===== src/rtl/simd_pkg.sv =====
// rtl/simd_pkg.sv - shared types and constants for the SIMD operand-address generator
package simd_pkg;

    typedef enum logic [1:0] {
        IDLE = 2'd0,
        RUN  = 2'd1,
        DONE = 2'd2
    } state_t;

    // Bit positions of each flag inside a lane's 4-bit {V,Z,N,C} group
    localparam int FLAG_C = 0;
    localparam int FLAG_N = 1;
    localparam int FLAG_Z = 2;
    localparam int FLAG_V = 3;

    localparam int LANE_FLAGS = 4;

endpackage


===== src/rtl/simd_addr_gen_if.sv =====
// rtl/simd_addr_gen_if.sv - address-triple stream between generator and lane ALU array
interface simd_addr_gen_if #(
    parameter int ADDR_W = 32,
    parameter int CNT_W  = 16
);
    logic [ADDR_W-1:0] s_addr;
    logic [ADDR_W-1:0] t_addr;
    logic [ADDR_W-1:0] d_addr;
    logic              out_valid;
    logic              out_ready;
    logic              last;
    logic [CNT_W-1:0]  elem_idx;

    modport master (
        output s_addr, t_addr, d_addr, out_valid, last, elem_idx,
        input  out_ready
    );

    modport slave (
        input  s_addr, t_addr, d_addr, out_valid, last, elem_idx,
        output out_ready
    );
endinterface


===== src/rtl/simd_addr_ptr.sv =====
// rtl/simd_addr_ptr.sv - one working pointer: load from base, add stride on advance
module simd_addr_ptr #(
    parameter int ADDR_W = 32
) (
    input  logic              clk,
    input  logic              reset,
    input  logic              load,
    input  logic              advance,
    input  logic [ADDR_W-1:0] base,
    input  logic [ADDR_W-1:0] stride,
    output logic [ADDR_W-1:0] ptr
);

    // Wraps modulo 2^ADDR_W by plain truncation
    always_ff @(posedge clk or posedge reset) begin
        if (reset) begin
            ptr <= '0;
        end else if (load) begin
            ptr <= base;
        end else if (advance) begin
            ptr <= ptr + stride;
        end
    end

endmodule


===== src/rtl/simd_addr_gen.sv =====
// rtl/simd_addr_gen.sv - S/T/D operand-address generator with sticky lane flags
module simd_addr_gen
    import simd_pkg::*;
#(
    parameter int ADDR_W = 32,
    parameter int LANES  = 4,
    parameter int LANE_W = 8,
    parameter int CNT_W  = 16
) (
    input  logic                        clk,
    input  logic                        reset,
    input  logic                        s_ld,
    input  logic                        t_ld,
    input  logic                        d_ld,
    input  logic                        len_ld,
    input  logic                        stride_ld,
    input  logic [ADDR_W-1:0]           addrs,
    input  logic                        start,
    output logic                        busy,
    output logic                        done,
    input  logic                        flag_we,
    input  logic [LANE_FLAGS*LANES-1:0] flag_in,
    output logic [LANE_FLAGS*LANES-1:0] flags,
    simd_addr_gen_if.master             addr_if
);

    localparam logic [ADDR_W-1:0] DEF_STRIDE = ADDR_W'(LANES * LANE_W / 8);

    state_t            state;
    logic [ADDR_W-1:0] sb_q, tb_q, db_q, stride_q;
    logic [CNT_W-1:0]  len_q;
    logic [CNT_W-1:0]  remaining;
    logic [CNT_W-1:0]  elem_idx_q;
    logic              start_acc;
    logic              ptr_load;
    logic              fire;

    assign start_acc = (state == IDLE) && start;
    assign ptr_load  = start_acc && (len_q != '0);
    assign fire      = (state == RUN) && addr_if.out_ready;

    assign addr_if.out_valid = (state == RUN);
    assign addr_if.last      = (state == RUN) && (remaining == CNT_W'(1));
    assign addr_if.elem_idx  = elem_idx_q;
    assign busy              = (state != IDLE);

    // Staging registers: a run samples them only at start, so loads mid-run affect the next run
    always_ff @(posedge clk or posedge reset) begin
        if (reset) begin
            sb_q     <= '0;
            tb_q     <= '0;
            db_q     <= '0;
            len_q    <= '0;
            stride_q <= DEF_STRIDE;
        end else begin
            if (s_ld)      sb_q     <= addrs;
            if (t_ld)      tb_q     <= addrs;
            if (d_ld)      db_q     <= addrs;
            if (len_ld)    len_q    <= addrs[CNT_W-1:0];
            if (stride_ld) stride_q <= addrs;
        end
    end

    simd_addr_ptr #(.ADDR_W(ADDR_W)) u_s_ptr (
        .clk(clk), .reset(reset), .load(ptr_load), .advance(fire),
        .base(sb_q), .stride(stride_q), .ptr(addr_if.s_addr)
    );

    simd_addr_ptr #(.ADDR_W(ADDR_W)) u_t_ptr (
        .clk(clk), .reset(reset), .load(ptr_load), .advance(fire),
        .base(tb_q), .stride(stride_q), .ptr(addr_if.t_addr)
    );

    simd_addr_ptr #(.ADDR_W(ADDR_W)) u_d_ptr (
        .clk(clk), .reset(reset), .load(ptr_load), .advance(fire),
        .base(db_q), .stride(stride_q), .ptr(addr_if.d_addr)
    );

    always_ff @(posedge clk or posedge reset) begin
        if (reset) begin
            state      <= IDLE;
            remaining  <= '0;
            elem_idx_q <= '0;
            done       <= 1'b0;
        end else begin
            done <= 1'b0;
            case (state)
                IDLE: begin
                    if (start) begin
                        if (len_q != '0) begin
                            state      <= RUN;
                            remaining  <= len_q;
                            elem_idx_q <= '0;
                        end else begin
                            state <= DONE;
                            done  <= 1'b1;
                        end
                    end
                end
                RUN: begin
                    if (addr_if.out_ready) begin
                        remaining  <= remaining - CNT_W'(1);
                        elem_idx_q <= elem_idx_q + CNT_W'(1);
                        if (remaining == CNT_W'(1)) begin
                            state <= DONE;
                            done  <= 1'b1;
                        end
                    end
                end
                DONE:    state <= IDLE;
                default: state <= IDLE;
            endcase
        end
    end

    // The start clear wins over the OR, so a same-cycle capture lands on a clean slate
    always_ff @(posedge clk or posedge reset) begin
        if (reset) begin
            flags <= '0;
        end else if (start_acc) begin
            flags <= flag_we ? flag_in : '0;
        end else if (flag_we) begin
            flags <= flags | flag_in;
        end
    end

endmodule


===== src/flat_wrapper.sv =====
// flat-port wrapper written by rule: the top's interface ports become plain ports
module simd_addr_gen_flat import simd_pkg::*;
#(
    parameter int ADDR_W = 32,
    parameter int LANES  = 4,
    parameter int LANE_W = 8,
    parameter int CNT_W  = 16
)
  (clk, reset, s_ld, t_ld, d_ld, len_ld, stride_ld, addrs, start, busy, done, flag_we, flag_in, flags, addr_if_s_addr, addr_if_t_addr, addr_if_d_addr, addr_if_out_valid, addr_if_last, addr_if_elem_idx, addr_if_out_ready);
  simd_addr_gen_if #(.ADDR_W(ADDR_W), .CNT_W(CNT_W)) addr_if_i ();
  input  logic clk;
  input  logic reset;
  input  logic s_ld;
  input  logic t_ld;
  input  logic d_ld;
  input  logic len_ld;
  input  logic stride_ld;
  input  logic [ADDR_W-1:0] addrs;
  input  logic start;
  output logic busy;
  output logic done;
  input  logic flag_we;
  input  logic [LANE_FLAGS*LANES-1:0] flag_in;
  output logic [LANE_FLAGS*LANES-1:0] flags;
  output wire logic [$bits(addr_if_i.s_addr)-1:0] addr_if_s_addr;
  output wire logic [$bits(addr_if_i.t_addr)-1:0] addr_if_t_addr;
  output wire logic [$bits(addr_if_i.d_addr)-1:0] addr_if_d_addr;
  output wire logic [$bits(addr_if_i.out_valid)-1:0] addr_if_out_valid;
  output wire logic [$bits(addr_if_i.last)-1:0] addr_if_last;
  output wire logic [$bits(addr_if_i.elem_idx)-1:0] addr_if_elem_idx;
  input wire logic [$bits(addr_if_i.out_ready)-1:0] addr_if_out_ready;
  assign addr_if_s_addr = addr_if_i.s_addr;
  assign addr_if_t_addr = addr_if_i.t_addr;
  assign addr_if_d_addr = addr_if_i.d_addr;
  assign addr_if_out_valid = addr_if_i.out_valid;
  assign addr_if_last = addr_if_i.last;
  assign addr_if_elem_idx = addr_if_i.elem_idx;
  assign addr_if_i.out_ready = addr_if_out_ready;
  simd_addr_gen #(.ADDR_W(ADDR_W), .LANES(LANES), .LANE_W(LANE_W), .CNT_W(CNT_W)) u_core (.clk(clk), .reset(reset), .s_ld(s_ld), .t_ld(t_ld), .d_ld(d_ld), .len_ld(len_ld), .stride_ld(stride_ld), .addrs(addrs), .start(start), .busy(busy), .done(done), .flag_we(flag_we), .flag_in(flag_in), .flags(flags), .addr_if(addr_if_i));
endmodule

===== config.mk =====
export PLATFORM = asap7
export DESIGN_NAME = simd_addr_gen_flat
export DESIGN_NICKNAME = d
export VERILOG_FILES = /design/src/rtl/simd_pkg.sv /design/src/rtl/simd_addr_gen_if.sv /design/src/rtl/simd_addr_ptr.sv /design/src/rtl/simd_addr_gen.sv /design/src/flat_wrapper.sv
export SDC_FILE = /design/constraint.sdc
export NUM_CORES = 1
export LEC_CHECK = 0
export BUFFER_PORTS_ARGS = -buffer_cell BUFx3_ASAP7_75t_R
export CORE_MARGIN = 1
export CORE_UTILIZATION = 62
export CORNER = TC
export CTS_CLUSTER_DIAMETER = 8
export CTS_CLUSTER_SIZE = 24
export DETAILED_ROUTE_END_ITERATION = 10
export PLACE_DENSITY = 0.84
export RECOVER_POWER = 100
export SLEW_MARGIN = 0
export SYNTH_ARGS = -nofsm -noshare
export SYNTH_HDL_FRONTEND = slang
export SYNTH_SLANG_ARGS = --single-unit

===== constraint.sdc =====
# times in ps, capacitances in fF
create_clock -name clk -period 2370 [get_ports clk]
set_input_delay 592.5 -clock clk [delete_from_list [all_inputs] [get_ports clk]]
set_output_delay 592.5 -clock clk [all_outputs]
set_load 3 [all_outputs]

==> impl_metrics.toml <==
[status]
status = "complete, but fails checks"
violations = "max-capacitance violations, max-slew violations"

[final_layout]
final_util_pct = 69.4
drive_gt1_share_pct = 37.1
areaGrowthSynthToFinish_pct = 9.86
diodes = 0
multi_input_area_um2 = 190
ff_latch_area_um2 = 110
nFillCells = 2693
fin_nets = 2914

[critical_path]
crit_slowest_cell = "INVx1"
required_ps = 2401
cpMostUsedCell = "BUFx2"
path_delay_family = "buffers and inverters"
rr_worst_depth = 8
arrival_ps = 1180
start_kind = "input pin"
path_class = "input pin to asynchronous set/reset pin"
cp_num_buf_inv = 3
worst-path-stages = 3
cp_slowest_stage_delay_ps = 244
path_cells = "BUFx2, INVx1, BUFx2"
crit_path_end_kind = "asynchronous set/reset pin"
path_max_fanout = 101

[global_routing]
grt_max_degree = 119
track_usage_pct = 15.1
grt_pass1_wl_mm = 12.1
grt_pass1_vias = 22314
grt.overflow.total = 0

[route]
drt-pass1-iter-count = 4
wl_mm = 8.00
vias_per_cell = 8.27
drc_errors = 0
vias = 25134
dr.first_iter.drc_count = 645
wire_per_inst_um = 2.63
ant_nets = 0

[logic_synthesis]
yosys_warnings = 1
async_flop_share_pct = 100
syn-mean-instance-area_um2 = 0.131
yosysUniqueCellTypes = 45
ys_ff_latch = 291
ys.flop_type = "DFFASRHQNx1"
syn_inst = 2510
yosysSeqAreaShare_pct = 33.6
synth.cell_area_um2 = 329

[timing]
finalSetupViolCount = 0
drv_slew = 331
min_period_ps = 1149
fin_skew_ps = 11.6
worstMarginPinSlew_ps = 674
hold_slack_ps = 62.5
hold_viol = 0
setup_tns_ps = 0
max_slew_margin_pct = -110
fmax_ghz = 0.870
fin_crit_sh_pct = 48.5
rsz0062_at_grt = "false"

[cts]
cts_tree = "done"
clk_latency_ps = 102
cts_setup_buffers = 0
cts_hold_buf = 0
path_clk_slew_ps = 15
cts_buffers = 26
clock_sinks = 291
cts_buffer_depth = 3
htree_levels = 1
post_cts.resized_instances = 0
clockRootBuffer = "BUFx8"

[pwr]
power_w = 0.000954
power.density_mw_per_mm2 = 2640
power.leakage_nw = 246
peakVddDrop_mv = 0.898

[place]
gp_congestion = 0.633
io_buffers = 189
dp_hpwl_mm = 5.82

[floorplan]
ios = 190
fp-row-count = 84
core_region_area_um2 = 521
dieWidth_um = 25.0
die_h_um = 25.0
start_util_pct = 63.2
die_area_um2 = 626

[worst_hold_path]
min-delay-path-class = "flop to flop"
holdPathStages = 2

[flow_run]
cap_violations = 3
-- through the flow --
stage	instance area (um^2)	std cells	setup WS, ps
final	361	3041	1221
after global routing	361	3041	1183
after CTS	364	3041	1434
after detailed placement	351	2993	1338
after global placement	351	2993	1341
after floorplan	341	2800	674
-- registers in the layout, summed over array words and instances (netlist names) --
name and flops:
u_core.db_q 32, u_core.sb_q 32, u_core.stride_q 32, u_core.tb_q 32
u_core.u_d_ptr.ptr 32, u_core.u_s_ptr.ptr 32, u_core.u_t_ptr.ptr 32, u_core.addr_if.elem_idx 16
u_core.flags 16, u_core.len_q 16, u_core.remaining 16, u_core.state 2
u_core.done 1
-- metal layers --
| layer | share of wire (%) | wire length (um) | GRT usage, % |
|---|---|---|---|
| M2 | 31 | 2510 | 35.1 |
| M3 | 50 | 4020 | 31.9 |
| M4 | 15 | 1230 | 3.35 |
| M5 | 2.9 | 236 | 2.95 |
| M6 | 0 | 0 | 0 |
| M7 | 0 | 0 | 0 |
-- synthesized netlist by cell type, drive strengths merged, types with 45 or more instances --
library cell | n | area (um^2)
AND2 | 85 | 7.44
XNOR2 | 120 | 19.4
INV | 340 | 14.9
NAND2 | 247 | 21.7
BUF | 178 | 13.6
OA21 | 239 | 24.4
XOR2 | 76 | 12.2
AND3 | 63 | 5.51
DFFASRHQN | 291 | 110
OR2 | 109 | 9.54
OA22 | 45 | 6.56
MAJ | 68 | 8.92
OAI21 | 49 | 5.72
OR4 | 67 | 6.84
AO21 | 68 | 5.95
AOI21 | 56 | 6.53
OA211 | 59 | 6.88
OR3 | 88 | 7.70
-- cells by family (layout without fill, tap and decap cells) --
logic type | count (synthesis) | after routing | synth area share, %
AO/OA/AOI/OAI | 649 | 649 | 23.2
AND/OR/NAND/NOR | 784 | 784 | 22.0
buffers and inverters | 518 | 591 | 8.67
other | 1 | 291 | 0.0133
XOR/XNOR | 196 | 196 | 9.62
adder cells (fa/ha/maj) | 71 | 71 | 2.90
flip-flops | 291 | 291 | 33.6
-- where the power goes --
| group | switching, W | internal [W] | leakage [nW] | total [W] |
|---|---|---|---|---|
| combinational | 0.000264 | 0.000283 | 176 | 0.000546 |
| sequential | 0.0000724 | 0.000182 | 53.6 | 0.000254 |
| clock | 0.0000730 | 0.0000803 | 16.6 | 0.000153 |
| total | 0.000409 | 0.000545 | 246 | 0.000954 |
-- worst min-delay path, stage by stage, from the launching register on --
cell and delay, ps:
DFFASRHQNx1 52, INVx1 11, OA22x2 23
-- final cells by class --
| class | count | share of cell area [%] |
|---|---|---|
| multi-input cells | 1700 | 52.6 |
| flip-flops and latches | 291 | 30.5 |
| repair buffers | 203 | 4.32 |
| inverters | 340 | 4.12 |
| tie cells | 291 | 3.52 |
| clock buffers | 28 | 2.26 |
| well taps | 168 | 1.36 |
| clock inverters | 20 | 1.31 |
-- cell usage in the layout, fill, tap and decap left out, drive strengths merged, types with 67 or more instances in the layout --
cell       instances
OR2              109
OA21             239
OR3               88
INV              350
AO21              68
AND2              85
NAND2            247
BUF              231
XOR2              76
DFFASRHQN        291
MAJ               68
OR4               67
XNOR2            120
TIEHI            291
-- path summary, 6_finish.rpt --
check / startpoint / endpoint / slack [ps]
worst max register to register: u_core.state[1] / u_core.u_t_ptr.ptr[7] / 1737
min in group asynchronous: reset / u_core.db_q[26] / 652
max in group clk: start / u_core.u_t_ptr.ptr[7] / 1327
worst min-delay path: u_core.sb_q[12] / u_core.u_s_ptr.ptr[12] / 63
worst min register to register: u_core.sb_q[12] / u_core.u_s_ptr.ptr[12] / 63
worst max-delay path: reset / u_core.stride_q[2] / 1221
Power figures use the tool's default switching activity.
